===== src/rtl/readout_sequencer_pkg.sv =====
// Shared definitions for the readout sequencer: FSM state encoding,
// header tag and ring-buffer settle time.
package readout_sequencer_pkg;

    // Sequencer states; the encoding is also exported on the debug port.
    typedef enum logic [2:0] {
        ST_IDLE    = 3'd0,
        ST_SELECT  = 3'd1,
        ST_SETTLE  = 3'd2,
        ST_HEADER  = 3'd3,
        ST_DATA    = 3'd4,
        ST_ADVANCE = 3'd5,
        ST_FINISH  = 3'd6
    } state_e;

    // Tag placed in the top nibble of every per-channel header word.
    localparam logic [3:0] HEADER_TAG = 4'hC;

    // Cycles the selected ring buffer needs before its output word is valid.
    localparam int SETTLE_CYCLES = 2;

endpackage : readout_sequencer_pkg


===== src/rtl/readout_sequencer_rr_pick.sv =====
// Round-robin picker: returns the lowest set bit of the pending mask at or
// above the rr pointer, wrapping modulo NCH, plus a flag that any bit is set.
module rr_pick #(
    parameter int NCH  = 8,
    parameter int IDXW = 3
) (
    input  logic [NCH-1:0]  pending,
    input  logic [IDXW-1:0] rr,
    output logic [IDXW-1:0] index,
    output logic            any
);

    // Walk offsets from the farthest to the nearest so the nearest match wins.
    always_comb begin
        int j;
        j     = 0;
        index = '0;
        any   = |pending;
        for (int k = NCH - 1; k >= 0; k--) begin
            j = int'(rr) + k;
            if (j >= NCH) begin
                j = j - NCH;
            end
            if (pending[j]) begin
                index = IDXW'(j);
            end
        end
    end

endmodule : rr_pick


===== src/rtl/readout_sequencer.sv =====
// Readout sequencer: walks the enabled channels in round-robin order and, for
// each one, emits a header word followed by how_many data words taken from the
// channel's ring buffer, pulsing spi_done to advance the buffer between words.
//
// Downstream handshake: out_valid/out_data are registered. A word transfers on
// a rising edge where out_valid and out_ready are both high. Once raised,
// out_valid and out_data stay unchanged until that transfer (only abort or
// reset may withdraw them). out_data is zero whenever out_valid is low, and
// out_ready has no effect while out_valid is low.
module readout_sequencer
    import readout_sequencer_pkg::*;
#(
    parameter int NCH   = 8,
    parameter int SIZE  = 12,
    parameter int WIDTH = 12
) (
    input  logic                 clk,
    input  logic                 reset_n,
    input  logic                 start,
    input  logic                 abort,
    input  logic [NCH-1:0]       ch_enable,
    input  logic [SIZE-1:0]      how_many,
    output logic [NCH-1:0]       read_request,
    output logic [NCH-1:0]       spi_done,
    input  logic [NCH*WIDTH-1:0] ch_data,
    output logic [WIDTH-1:0]     out_data,
    output logic                 out_valid,
    input  logic                 out_ready,
    output logic                 busy,
    output logic                 done,
    output state_e               state_dbg
);

    localparam int IDXW = $clog2(NCH);

    state_e          state;
    logic [NCH-1:0]  pending;
    logic [SIZE-1:0] hm;
    logic [SIZE-1:0] word_cnt;
    logic [IDXW-1:0] rr;
    logic [IDXW-1:0] sel;
    logic [1:0]      settle_cnt;
    logic            first_entry;

    logic [IDXW-1:0] pick_idx;
    logic            pick_any;
    logic [WIDTH-1:0] sel_word;
    logic [WIDTH-1:0] hdr_word;
    logic [3:0]       sel4;
    logic [IDXW-1:0]  next_rr;
    logic [NCH-1:0]   sel_onehot;
    logic [NCH-1:0]   pick_onehot;
    logic [SIZE-1:0]  cnt_next;
    logic             xfer;
    logic             ch_complete;
    logic             abort_take;

    rr_pick #(
        .NCH  (NCH),
        .IDXW (IDXW)
    ) u_rr_pick (
        .pending (pending),
        .rr      (rr),
        .index   (pick_idx),
        .any     (pick_any)
    );

    assign state_dbg   = state;
    assign sel_word    = ch_data[int'(sel)*WIDTH +: WIDTH];
    assign sel4        = 4'(sel);
    assign next_rr     = (sel == IDXW'(NCH - 1)) ? '0 : sel + IDXW'(1);
    assign sel_onehot  = NCH'(1) << sel;
    assign pick_onehot = NCH'(1) << pick_idx;
    assign cnt_next    = word_cnt + SIZE'(1);
    assign xfer        = out_valid && out_ready;

    // An abort arriving while FINISH is already signalling done is left alone
    // so that done stays a single-cycle pulse.
    assign abort_take  = abort && (state != ST_IDLE) && (state != ST_FINISH);

    // Channel finished: header accepted with nothing to read, or last data
    // word accepted. The final word never advances the ring buffer.
    assign ch_complete = xfer && (((state == ST_HEADER) && (hm == '0)) ||
                                  ((state == ST_DATA) && (cnt_next == hm)));

    // Header word: tag in the top nibble, channel number in the bottom nibble.
    always_comb begin
        hdr_word                = '0;
        hdr_word[WIDTH-1 -: 4]  = HEADER_TAG;
        hdr_word[3:0]           = sel4;
    end

    // Sequencer FSM with all outputs registered.
    always_ff @(posedge clk or negedge reset_n) begin
        if (!reset_n) begin
            state        <= ST_IDLE;
            pending      <= '0;
            hm           <= '0;
            word_cnt     <= '0;
            rr           <= '0;
            sel          <= '0;
            settle_cnt   <= '0;
            first_entry  <= 1'b0;
            read_request <= '0;
            spi_done     <= '0;
            out_data     <= '0;
            out_valid    <= 1'b0;
            busy         <= 1'b0;
            done         <= 1'b0;
        end else begin
            done     <= 1'b0;
            spi_done <= '0;
            if (abort_take) begin
                read_request <= '0;
                out_valid    <= 1'b0;
                out_data     <= '0;
                pending      <= '0;
                busy         <= 1'b0;
                done         <= 1'b1;
                state        <= ST_FINISH;
            end else if (ch_complete) begin
                word_cnt     <= (state == ST_DATA) ? cnt_next : word_cnt;
                out_valid    <= 1'b0;
                out_data     <= '0;
                read_request <= '0;
                pending      <= pending & ~sel_onehot;
                rr           <= next_rr;
                state        <= ST_SELECT;
            end else begin
                case (state)
                    ST_IDLE: begin
                        if (start) begin
                            pending <= ch_enable;
                            hm      <= how_many;
                            rr      <= '0;
                            busy    <= 1'b1;
                            state   <= ST_SELECT;
                        end
                    end
                    ST_SELECT: begin
                        if (!pick_any) begin
                            busy  <= 1'b0;
                            done  <= 1'b1;
                            state <= ST_FINISH;
                        end else begin
                            sel          <= pick_idx;
                            word_cnt     <= '0;
                            settle_cnt   <= 2'(SETTLE_CYCLES);
                            first_entry  <= 1'b1;
                            read_request <= pick_onehot;
                            state        <= ST_SETTLE;
                        end
                    end
                    ST_SETTLE: begin
                        if (settle_cnt == 2'd1) begin
                            out_valid <= 1'b1;
                            if (first_entry) begin
                                first_entry <= 1'b0;
                                out_data    <= hdr_word;
                                state       <= ST_HEADER;
                            end else begin
                                out_data <= sel_word;
                                state    <= ST_DATA;
                            end
                        end else begin
                            settle_cnt <= settle_cnt - 2'd1;
                        end
                    end
                    ST_HEADER: begin
                        // Buffer output already settled, so the first data
                        // word follows the header directly.
                        if (xfer) begin
                            out_data <= sel_word;
                            state    <= ST_DATA;
                        end
                    end
                    ST_DATA: begin
                        if (xfer) begin
                            word_cnt  <= cnt_next;
                            out_valid <= 1'b0;
                            out_data  <= '0;
                            spi_done  <= sel_onehot;
                            state     <= ST_ADVANCE;
                        end
                    end
                    ST_ADVANCE: begin
                        settle_cnt <= 2'(SETTLE_CYCLES);
                        state      <= ST_SETTLE;
                    end
                    ST_FINISH: begin
                        state <= ST_IDLE;
                    end
                    default: begin
                        state <= ST_IDLE;
                    end
                endcase
            end
        end
    end

endmodule : readout_sequencer


===== config.mk =====
export PLATFORM = asap7
export DESIGN_NAME = readout_sequencer
export DESIGN_NICKNAME = d
export VERILOG_FILES = /design/src/rtl/readout_sequencer_pkg.sv /design/src/rtl/readout_sequencer_rr_pick.sv /design/src/rtl/readout_sequencer.sv
export SDC_FILE = /design/constraint.sdc
export NUM_CORES = 1
export LEC_CHECK = 0
export BUFFER_PORTS_ARGS = -buffer_cell BUFx2_ASAP7_75t_R
export CORE_MARGIN = 1
export CORE_UTILIZATION = 60
export CORNER = BC
export CTS_CLUSTER_SIZE = 8
export DETAILED_ROUTE_END_ITERATION = 7
export GPL_TIMING_DRIVEN = 0
export PLACE_DENSITY = 0.95
export SLEW_MARGIN = 15
export SYNTH_ARGS = -nofsm -noshare
export SYNTH_HDL_FRONTEND = slang
export SYNTH_SLANG_ARGS = --single-unit

===== constraint.sdc =====
# times in ps, capacitances in fF
create_clock -name clk -period 705 [get_ports clk]
set_clock_uncertainty 15 [all_clocks]
set_input_delay 35.25 -clock clk [delete_from_list [all_inputs] [get_ports clk]]
set_output_delay 35.25 -clock clk [all_outputs]
set_load 5 [all_outputs]

# Yosys cells after proc, flatten, opt, wreduce, memory -nomap -nowiden
# Cells that the tools add are included.
dict set report classes {
  div_mod_pow 0
  addsub 18
  n_reduce_logical 35
  bitwise_logic 4
  n_shift 3
  multipliers 1
  n_lt_le_gt_ge 16
  n_eq_ne 22
  n_mux 97
}
# op n
set ops {}
lappend ops {{< comparator 32 x 5 -> 1 bit, second input constant} 8}
lappend ops {{two-way mux 32 bit} 8}
lappend ops {{>= comparator 32 x 5 -> 1 bit, second input constant} 7}
lappend ops {{subtractor 32 x 5 -> 32 bit, second input constant} 7}
lappend ops {{two-way mux 12 bit} 10}
lappend ops {{two-way mux 8 bit} 12}
lappend ops {{indexed part select 96 x 8 -> 12 bit} 1}
lappend ops {{two-way mux 3 bit} 20}
lappend ops {{one-hot mux 12 bit (3 select lines)} 1}
lappend ops {{two-way mux 1 bit} 30}
lappend ops {{binary-select mux 1 bit (select 3 bit)} 8}
lappend ops {{one-hot mux 12 bit (2 select lines)} 1}
lappend ops {{nonzero test 3 bit} 7}
lappend ops {{AND reduction 4 bit} 5}
lappend ops {{one-hot mux 3 bit (6 select lines)} 1}
lappend ops {{adder 3 x 3 -> 4 bit, second input constant} 4}
lappend ops {{!= test 4 bit, second input constant} 4}
lappend ops {{<< shifter 1 x 3 -> 8 bit, first input constant} 2}
lappend ops {{!= test 3 bit, second input constant} 5}
lappend ops {{AND reduction 5 bit} 3}
lappend ops {{adder 12 x 1 -> 12 bit, second input constant} 1}
lappend ops {{equality test 12 bit} 1}
lappend ops {{logical NOT 12 bit} 1}
lappend ops {{equality test 3 bit, second input constant} 3}
lappend ops {{other kinds (27)} 46}
dict set report word_totals {
  mem_bits_ro 0
  ram_bits 0
  reg_bits 75
  input_bits 121
  mem_count 0
  elab_cells 210
  latchBits 0
  out_inout_bits 34
}

# Depth between registers and ports, before layout
# Gate-level depths: netlist of the first run.
dict set report logic_depth {
  depth_word 19
  depth_mapped 12
  ltp_nobuf 8
}

# Cells and area by module
# From an unflattened synthesis of the first run, not the netlist that was laid out.
dict set report hier_totals {
  hier_cells 712
  hier_area_um2 90.032
}
# module seq_area_each_um2 area_each_um2 cells_each instances
set by_module_without_submodules {}
lappend by_module_without_submodules {readout_sequencer 28.431 76.458 595 1}
lappend by_module_without_submodules {rr_pick 0.000 13.574 117 1}

# Least setup slack after synthesis of the first run
# No wires, ideal clock.
dict set report synth_timing {
  kind {register -> register}
  from {reg word_cnt[3]}
  to {reg word_cnt[6]}
  arrival_time_ps 293.8
  slack_ps 381.6
  path_buffers 3
  period_less_slack_ps 323.4
  setup_time_ps 14.6
  path_stages_with_launch 12
  t_required_ps 675.4
  path_cell_list {DFFASRHQNx1 -> OR4x2 -> OR4x1 -> BUFx6f -> OA211x2 -> OR5x1 -> OA31x2 -> OA21x2 -> BUFx6f -> BUFx6f -> OAI21x1 -> AO21x2}
}
dict set report synth_via {
  elab_chain_len 7
  elab_cells_between_ends 13
  cone_classes {1 x add/sub; 4 x eq/ne; 4 x mux; 4 x reduce/logical}
}
# item line
set synth_lines {}
lappend synth_lines {{from (decl)} readout_sequencer.sv:39} ;# logic [SIZE-1:0] word_cnt;
lappend synth_lines {{from (signal assigned)} readout_sequencer.sv:122} ;# word_cnt <= (state == ST_DATA) ? cnt_next : word_cnt;
lappend synth_lines {{from (signal assigned)} readout_sequencer.sv:179} ;# word_cnt <= cnt_next;
lappend synth_lines {{adder 12 x 1 -> 12 bit (*)} readout_sequencer.sv:74} ;# assign cnt_next = word_cnt + SIZE'(1);
lappend synth_lines {{equality test 12 bit} readout_sequencer.sv:84} ;# ((state == ST_DATA) && (cnt_next == hm)));
lappend synth_lines {{logical AND 1 bit} readout_sequencer.sv:84}
lappend synth_lines {{logical OR 1 bit} readout_sequencer.sv:83} ;# assign ch_complete = xfer && (((state == ST_HEADER) && (hm == '0)) ||
lappend synth_lines {{logical AND 1 bit} readout_sequencer.sv:83}
lappend synth_lines {{!= test 3 bit (no source line) or != test 2 x 1 -> 1 bit (tied branches)} --}
lappend synth_lines {{AND reduction 5 bit (no source line)} --}
# Mark *: on every way between the ends. The rest lies on a longest branch, timed or not. The select of a mux whose other input is x is not followed.
# A chain may end at the register's enable or synchronous reset.

# Worst setup path in the final report of the first run
dict set report layout_timing {
  from {reg word_cnt[3]}
  to {reg word_cnt[9]}
}
# The elaborated chain is that of the path after synthesis.

==> metrics.csv, run 1 <==
metric,value,unit
regToRegEndpoint,word_cnt[9],
final-max-slew-violation-count,0,
antenna_cells_inserted,0,
chipHeight,13.9,µm
holdCritPathClass,input pin to asynchronous set/reset pin,
timing.critical_path.cells,OR4x2 -> OR4x1 -> BUFx6f -> OA211x2 -> OR5x1 -> OA31x2 -> OA21x2 -> BUFx6f -> BUFx6f -> OAI21x1 -> AO21x2,
layoutNonFillerInstCount,1042,
layout_common_cells,"235 x BUFx2_ASAP7_75t_R, 88 x INVx1_ASAP7_75t_R, 75 x DFFASRHQNx1_ASAP7_75t_R, 75 x TIEHIx1_ASAP7_75t_R, 56 x AO21x1_ASAP7_75t_R",
critical_path.endpoint_type,flop,
timing.max_slew.rel_slack,0.774,
placeable_core_area,138,µm²
total_number_of_vias,7688,
cp_slowest_cell,DFFASRHQNx1_ASAP7_75t_R,
synth.avg_cell_area,0.128,µm²
ys_warn_count,1,
timing_worst_slew_pin_value,72.5,ps
layout.cells.most_common,BUFx2_ASAP7_75t_R,
grt_pass1_vias,6986,
synth_largest_type_area_fraction,0.334,
totalNegativeSetupSlack,0,ps
grt_setup_unrepaired,false,
grt_util_all_layers,0.133,
rows,43,
hold_violations,0,
clk_latency,48,ps
detail_route.wirelength,2.13,mm
cp_num_buf_inv,3,
groute.layer.m2.usage,0.282,
h-tree-depth,3,
clock_sink_count,75,
area.growth.synth_to_final,26.7,%
reg2reg_setup_slack,353,ps
post-dp-hpwl,1.64,mm
worstPathArrival,372,ps
clk_pin_slew,19,ps
routedLengthm2,631,µm
synth_top_cell_by_area,DFFASRHQNx1_ASAP7_75t_R,
top_achievable_clock_speed,2840,MHz
leakagePower,0.0597,µW
wire_per_inst,2.04,µm
drc,0,
setup.worst_path.start_class,flop,
synth-async-reset-ratio,1.00,
wl_m3,1.05,mm
globalplace.congestion,0.581,
synth.ff_latch_count,75,
cpMostUsedCell,BUFx6f_ASAP7_75t_R,
run_status,finished clean,
ir_worst_vdd,0.00389,V
timing.final.crit_period,352,ps
io_buffers,154,
power.density_cell_area,11400,nW/µm²
worst-setup-path-type,flop to flop,
cap_viol_max_count,0,
netlist_top_cells_area,"DFFASRHQNx1_ASAP7_75t_R 33%, AO21x1_ASAP7_75t_R 5.8%, OA211x2_ASAP7_75t_R 4.9%",
synth_seq_area_share,0.334,
final_core_area_utilization,0.781,
per_cell_via_count_in_the_routed_design,7.38,
cp_top_family,simple AND/OR/NAND/NOR gates,
final-setup-viol-count,0,
place_inst,980,
cts.path.max_buffers,2,
global_route_wire_length_before_repair,3.35,mm
grt_remaining_overflow,0,
final_min_period_over_clock_period,0.500,
syn_area,85.1,µm²
root_buffer,BUFx4_ASAP7_75t_R,
drt_first_pass_iters,4,
dr_wl_m4,402,µm
drt_iter0_drc,168,
dieWidth,13.9,µm
clock_tree_from_tritoncts,done,
worstSetupPathDepth,11,
share_of_layout_cells_above_drive_strength_1,0.438,
grt.m4_usage,0.0665,
pin_count,155,
synth_top_flop_cell,DFFASRHQNx1_ASAP7_75t_R,
grt-busiest-layer,M2,
crit_required,725,ps
count_of_mapped_cells_out_of_synthesis,666,
ys_types,38,
cp-startpoint,word_cnt[3],
finish.net_count,1072,
reg2reg_depth,11,
cts_inserted_buffers,9,
pin_count_of_the_biggest_net_entering_global_routing,76,
ant_nets,0,
floorplan.initialDensity,0.617,
critical_path.max_fanout,10,
slowest_delay,61,ps
gr-usage-m3,0.274,
worst_reg2reg_path_startpoint,word_cnt[3],
die_area,193,µm²
## worst max-delay path by stage
stage	end	slack, ps
floorplan	word_cnt[6]	382
global placement	word_cnt[6]	366
detailed placement	word_cnt[6]	364
CTS	word_cnt[9]	359
global route	word_cnt[9]	348
finish	word_cnt[9]	353
## logic make-up (layout without fill, tap and decap cells)
| logic type | Yosys count | count (layout) | share of synthesized area |
|---|---|---|---|
| AO/OA/AOI/OAI | 220 | 220 | 0.298 |
| AND/OR/NAND/NOR | 210 | 210 | 0.225 |
| buffers and inverters | 131 | 347 | 0.0869 |
| flip-flops | 75 | 75 | 0.334 |
| XOR/XNOR | 29 | 29 | 0.0547 |
| other | 1 | 75 | 0.000514 |
## cells in the mapped netlist (all sizes together), types with 12 or more instances
cell type	number
AND2	31
XNOR2	20
NOR2	37
OR3	30
INV	88
AO32	23
AO21	60
OAI21	19
DFFASRHQN	75
BUF	43
OA21	32
OR4	12
NAND2	43
OA211	36
AND4	14
AND3	24
## area by class of cell
class                   instances  area [µm²]
clock buffers                  10        1.09
plain buffers                  43        3.54
multi-input cells             459        49.2
clock inverters                 6       0.787
flip-flops and latches         75        28.4
fillers                       629        30.2
well taps                      86        2.51
inverters                      88        3.85
tie cells                      75        3.28
repair buffers                200        15.1
## metrics by stage
stage	power (µW)	setup slack [ps]	instance area (µm²)	hold slack [ps]
after CTS	1210	359	107	5.24
after floorplan	982	382	88.3	3.35
after global placement	1090	366	102	23.5
final	1220	353	108	2.46
after detailed placement	1100	364	102	23.5
after global routing	1260	348	108	1.86
## metal layers
layer,part of all wire,vias up
M1,-,2867
M2,0.30,4004
M3,0.49,751
M4,0.19,66
M5,0.023,0
M6,0,0
M7,0,-
## where the power goes
group / total (µW) / leakage [µW] / internal, µW / switching, µW
combinational: 867 / 0.0503 / 417 / 451
clock: 106 / 0.00128 / 43.1 / 62.9
sequential: 251 / 0.00808 / 207 / 44.8
## worst min-delay path: cells and delay by family
| kind | cells | cell delay (ps) |
|---|---|---|
| buffers and inverters | 4 | 53 |
## registers in the layout, indices dropped and copies added (netlist names)
register      cells
out_data         12
rr                3
spi_done          8
read_request      8
pending           8
sel               3
done              1
hm               12
out_valid         1
first_entry       1
settle_cnt        2
state_dbg         3
word_cnt         12
busy              1
## repair_timing
action | in CTS | in global routing
hold buffers | 41 | 3
setup buffers | 0 | 0
gates resized for setup | 0 | 0
endpoints found under the hold margin | 21 | 22
Note: power is estimated with default switching activity, not from simulation.
==> inputs of run 2 (changes only) <==
Settings changed: CORE_UTILIZATION 60 to 56, PLACE_DENSITY 0.95 to 0.91.
Clock period 705 ps to 334 ps, I/O delays scaled along.
==> run 2 against run 1 <==
The run now ends with setup timing unresolved. Largest cell class unchanged. Register-to-register slack worse by 350 ps. Clock-buffer cell count did not move. Die area is 6.1% higher. Wire length increased by 15%. Utilization decreased by 1.4 points. Clock power rose by 120%. Fmax is 5.1% higher. Cell area up 6.0%. Global-route usage grew 0.11 points.
==> metrics.csv, run 2 (same netlist as run 1, synthesis figures left out) <==
metric,value,unit,change
worst_reg2reg_path_startpoint,word_cnt[1],,
chipHeight,14.3,µm,+3.0%
floorplan.initialDensity,0.571,,-0.0456
timing_worst_slew_pin_value,63.7,ps,-8.80 ps
regToRegEndpoint,word_cnt[5],,
run_status,"complete, but fails checks",,
drc,0,,unchanged
worstPathArrival,356,ps,-16 ps
wire_per_inst,2.18,µm,+6.6%
global_route_wire_length_before_repair,3.59,mm,+7.4%
reg2reg_setup_slack,-1,ps,-354 ps
top_achievable_clock_speed,2980,MHz,+5.1%
slowest_delay,47,ps,-14 ps
cts_inserted_buffers,9,,unchanged
total_number_of_vias,8237,,+7.1%
layout.cells.most_common,BUFx2_ASAP7_75t_R,,
worst-setup-path-type,flop to flop,,
share_of_layout_cells_above_drive_strength_1,0.482,,+0.0439
die_area,205,µm²,+6.1%
cp_num_buf_inv,4,,+1
grt_remaining_overflow,0,,unchanged
clk_latency,50,ps,+2 ps
antenna_cells_inserted,0,,unchanged
finalPower,2750,µW,+120%
pin_count_of_the_biggest_net_entering_global_routing,76,,unchanged
final-setup-viol-count,3,,+3
cap_viol_max_count,0,,unchanged
timing.final.crit_period,335,ps,-17.1 ps
min_delay_worst_endpoint,hm[8],,
dieWidth,14.3,µm,+3.0%
globalplace.congestion,0.606,,+4.4%
finish.net_count,1153,,+7.6%
h-tree-depth,3,,unchanged
timing.critical_path.cells,BUFx6f -> OR4x2 -> BUFx3 -> OR3x1 -> XNOR2x2 -> OR5x1 -> OA31x2 -> OA21x2 -> BUFx6f -> BUFx12f -> OAI21x1 -> OA21x2,,
critical_path.max_fanout,10,,unchanged
detail_route.wirelength,2.46,mm,+15%
worstSetupPathDepth,12,,+1
setup_slack,-1.12,ps,-354 ps
hold_start,how_many[8],,
clock_tree_from_tritoncts,done,,
failed_checks,setup timing,,
totalNegativeSetupSlack,-1.63,ps,-1.63 ps
grt_pass1_vias,7346,,+5.2%
drt_first_pass_iters,4,,unchanged
pin_count,155,,unchanged
ant_nets,0,,unchanged
drt_iter0_drc,229,,+36%
leakagePower,0.0652,µW,+9.3%
cts.path.max_buffers,2,,unchanged
cp_slowest_cell,DFFASRHQNx1_ASAP7_75t_R,,
power.density_cell_area,24000,nW/µm²,+110%
setup.worst_path.start_class,flop,,
crit_required,355,ps,-370 ps
per_cell_via_count_in_the_routed_design,7.31,,-0.94%
final-max-slew-violation-count,0,,unchanged
root_buffer,BUFx4_ASAP7_75t_R,,
grt_util_all_layers,0.134,,+0.00106
fillers,671,,+6.7%
critical_path.endpoint_type,flop,,
clock_sink_count,75,,unchanged
post-dp-hpwl,1.62,mm,-1.4%
area.growth.synth_to_final,34.3,%,
placeable_core_area,149,µm²,+8.0%
rows,45,,+4.7%
final_min_period_over_clock_period,1.00,,+0.504
clk_pin_slew,22,ps,+2 ps
layout_common_cells,"296 x BUFx2_ASAP7_75t_R, 88 x INVx1_ASAP7_75t_R, 75 x DFFASRHQNx1_ASAP7_75t_R, 75 x TIEHIx1_ASAP7_75t_R, 56 x AO21x1_ASAP7_75t_R",,
timing.max_slew.rel_slack,0.801,,+0.0275
holdCritPathClass,input pin to flop,,
reg2reg_depth,12,,+1
cp_top_family,simple AND/OR/NAND/NOR gates,,
ir_worst_vdd,0.00608,V,+56%
io_buffers,154,,unchanged
largest_registers_ranked_by_flip_flop_count,"hm: 12 flops, out_data: 12 flops, word_cnt: 12 flops",,
min_delay_path_depth,5,,
hold_violations,0,,unchanged
-- run 2: cell types whose count changed in the layout (fill, tap and decap cells not counted) --
cell and change:
INVx4_ASAP7_75t_R -2, BUFx12f_ASAP7_75t_R +1, INVx3_ASAP7_75t_R +1, BUFx2_ASAP7_75t_R +61
BUFx4f_ASAP7_75t_R -1, INVx5_ASAP7_75t_R +1, BUFx3_ASAP7_75t_R +20
-- run 2: how the worst max path moves through the flow --
stage | from | to | slack [ps]
2_1_floorplan | word_cnt[3] | word_cnt[6] | 11
3_3_place_gp | word_cnt[3] | word_cnt[6] | -7
3_5_place_dp | word_cnt[3] | word_cnt[8] | -8
4_1_cts | word_cnt[5] | word_cnt[8] | 0.4
5_1_grt | word_cnt[1] | word_cnt[5] | -3
6_report | word_cnt[1] | word_cnt[5] | -1
-- run 2: power by group --
group,total (µW),leakage [µW],internal [µW],switching (µW)
Clock,232,0.00128,91.4,141
Combinational,1980,0.0559,977,1000
Sequential,534,0.00808,436,98.5
-- run 2: timing repair --
item,CTS,global route
pin swaps,3,3
endpoints found under the hold margin,34,30
setup endpoints to repair,7,6
hold buffers,100,6
resized for setup,0,3
setup buffers,4,15
-- run 2: cell type report --
| type | count | area [µm²] | area share |
|---|---|---|---|
| Clock inverter | 6 | 0.787 | 0.00689 |
| Buffer | 43 | 3.70 | 0.0324 |
| Tie cell | 75 | 3.28 | 0.0287 |
| Multi-Input combinational cell | 459 | 49.2 | 0.431 |
| Clock buffer | 10 | 1.09 | 0.00957 |
| Tap cell | 90 | 2.62 | 0.0230 |
| Sequential cell | 75 | 28.4 | 0.249 |
| Timing Repair Buffer | 281 | 21.3 | 0.186 |
| Inverter | 88 | 3.85 | 0.0337 |
-- run 2: per-layer routing --
layer  up-vias  routed length [µm]  track usage
M7           -                   0            0
M6           0                   0            0
M5           0                  81       0.0327
M4          96                 416       0.0589
M3         890                1250        0.278
M2        4222                 705        0.282
M1        3029                   -            -
-- run 2: tightest hold or removal path: cells and delay by family --
kind | cells | cell delay (ps)
AOI/OAI and AO/OA | 1 | 14
buffers and inverters | 4 | 48
-- run 2: per-stage QoR --
step	util	worst slack (ps)	hold slack (ps)	cells	cell area (µm²)
2_1_floorplan	-	10.6	-15.2	740	88.3
3_3_place_gp	0.686	-6.89	15.6	984	102
3_5_place_dp	0.686	-8.30	15.7	984	102
4_1_cts	0.750	0.397	0.0275	1104	112
5_1_grt	0.767	-3.36	0.113	1127	114
6_report	0.767	-1.12	1.12	1127	114
==> inputs of run 3 (changes only) <==
Settings changed: BUFFER_PORTS_ARGS -buffer_cell BUFx2_ASAP7_75t_R to -buffer_cell BUFx3_ASAP7_75t_R.
==> run 3 against run 2 <==
The run ends with hold timing unresolved. Combinational power is essentially flat. Critical path depth unchanged. Non-clock buffer count fell by 6. Worst hold slack worse by 2.8 ps. Global-route usage increased by 0.88 points. Clock-buffer cell count is the same. Cell area increased by 1.2%. Worst setup slack improved by 3.3 ps. Cell count decreased by 0.53%. Sequential share of layout area shrank 0.30 points. Highest routed layer unchanged.
==> metrics.csv, run 3 (same netlist as run 1, synthesis figures left out) <==
metric,value,unit,change
share_of_layout_cells_above_drive_strength_1,0.481,,-0.00107
holdCritPathClass,input pin to asynchronous set/reset pin,,
clk_pin_slew,21,ps,about the same
finalPower,2760,µW,+0.59%
post-dp-hpwl,1.64,mm,+1.1%
cap_viol_max_count,0,,unchanged
per_cell_via_count_in_the_routed_design,7.42,,+1.6%
layout_common_cells,"170 x BUFx3_ASAP7_75t_R, 142 x BUFx2_ASAP7_75t_R, 88 x INVx1_ASAP7_75t_R",,
ant_nets,0,,unchanged
setup.worst_path.start_class,flop,,
final_core_area_utilization,0.776,,+0.00920
finish.net_count,1147,,-0.52%
power.density_cell_area,23900,nW/µm²,-0.60%
final_min_period_over_clock_period,0.993,,-0.00991
globalplace.congestion,0.595,,-1.9%
drt_first_pass_iters,4,,unchanged
root_buffer,BUFx4_ASAP7_75t_R,,
global_route_wire_length_before_repair,3.81,mm,+6.1%
chipHeight,14.3,µm,unchanged
layout.cells.most_common,BUFx3_ASAP7_75t_R,,
io_buffers,154,,unchanged
grt_pass1_vias,7716,,+5.0%
timing.final.crit_period,332,ps,-3.31 ps
setup_slack,2.19,ps,+3.31 ps
dieWidth,14.3,µm,unchanged
pin_count,155,,unchanged
area.growth.synth_to_final,35.9,%,
clk_latency,49,ps,about the same
detail_route.wirelength,2.47,mm,+0.53%
hold_violations,1,,+1
drt_iter0_drc,338,,+48%
cts.path.max_buffers,2,,unchanged
critical_path.max_fanout,10,,unchanged
clock_sink_count,75,,unchanged
floorplan.initialDensity,0.571,,unchanged
largest_registers_ranked_by_flip_flop_count,"hm: 12 flops, out_data: 12 flops, word_cnt: 12 flops",,
pin_count_of_the_biggest_net_entering_global_routing,66,,-13%
failed_checks,hold timing,,
wire_per_inst,2.20,µm,+1.1%
final.hold.worst_slack,-1.71,ps,-2.83 ps
final-setup-viol-count,0,,-3
clock_tree_from_tritoncts,done,,
critical_path.endpoint_type,flop,,
drc,0,,unchanged
timing_worst_slew_pin_value,219,ps,+155 ps
timing.max_slew.rel_slack,0.316,,-0.485
worst-setup-path-type,flop to flop,,
h-tree-depth,3,,unchanged
grt_util_all_layers,0.143,,+0.00885
rows,45,,unchanged
top_achievable_clock_speed,3010,MHz,+1.0%
die_area,205,µm²,unchanged
worstPathArrival,352,ps,-4 ps
crit_required,354,ps,about the same
total_number_of_vias,8323,,+1.0%
run_status,"complete, but fails checks",,
layoutNonFillerInstCount,1121,,-0.53%
place_inst,984,,unchanged
antenna_cells_inserted,0,,unchanged
leakagePower,0.0679,µW,+4.1%
detailedPlace.worstSlack,-6.52,ps,+1.78 ps
cts_inserted_buffers,9,,unchanged
ir_worst_vdd,0.00608,V,about the same
final-max-slew-violation-count,0,,unchanged
grt_remaining_overflow,0,,unchanged
placeable_core_area,149,µm²,unchanged
==> run 3: worst max-delay path, stage by stage, from the launching register on <==
cell	delay, ps
DFFASRHQNx1_ASAP7_75t_R	46
BUFx6f_ASAP7_75t_R	18
OR4x2_ASAP7_75t_R	32
OR4x1_ASAP7_75t_R	29
BUFx6f_ASAP7_75t_R	16
OA211x2_ASAP7_75t_R	22
OR5x1_ASAP7_75t_R	33
OA31x2_ASAP7_75t_R	23
OA21x2_ASAP7_75t_R	20
BUFx6f_ASAP7_75t_R	16
BUFx12f_ASAP7_75t_R	17
OAI21x1_ASAP7_75t_R	9
AO21x2_ASAP7_75t_R	16
==> run 3: layer usage <==
| metal | up-vias | wire length (µm) | global-route usage |
|---|---|---|---|
| M1 | 3017 | - | - |
| M3 | 943 | 1240 | 0.304 |
| M5 | 0 | 87 | 0.0367 |
| M6 | 0 | 0 | 0 |
| M4 | 99 | 463 | 0.0715 |
| M7 | - | 0 | 0 |
| M2 | 4264 | 680 | 0.283 |
==> run 3: layout make-up <==
cell class	count	area, µm²
timing repair buffer	275	22.5
multi-input combinational	459	49.3
buffer	43	3.70
clock buffer	10	1.15
tap	90	2.62
fill	616	33.3
tie	75	3.28
clock inverter	6	0.773
inverter	88	3.85
sequential	75	28.4
==> run 3: report_power, final <==
group | switching, µW | internal [µW] | total (µW)
Clock | 140 | 97.8 | 237
Sequential | 96.7 | 436 | 533
Combinational | 1000 | 989 | 1990
Total | 1240 | 1520 | 2760
==> run 3: final timing paths <==
check,from,to,slack [ps],cells after the start
min,reset_n,word_cnt[10],-2,4
max reg2reg,word_cnt[0],word_cnt[9],2,12
max in group asynchronous,reset_n,hm[7],244,4
min in group clk,start,state_dbg[0],4,4
min reg2reg,out_data[4],out_data[4],24,1
max,word_cnt[0],word_cnt[9],2,12
==> run 3: per-stage QoR <==
step                hold WS (ps)  TNS, ps  area (µm²)
floorplan                  -15.2        0        88.3
global placement            14.7    -35.9         104
detailed placement          14.8    -29.6         104
CTS                        0.100        0         114
global route                2.17    -1.13         116
finish                     -1.71        0         116
==> run 3: repair_timing <==
action / 4_1_cts / 5_1_grt
hold buffers: 103 / 3
hold endpoints to repair: 109 / 10
pin swaps: 2 / 3
resized for setup: 0 / 5
setup buffers: 5 / 10
endpoints found under the setup margin: 6 / 6
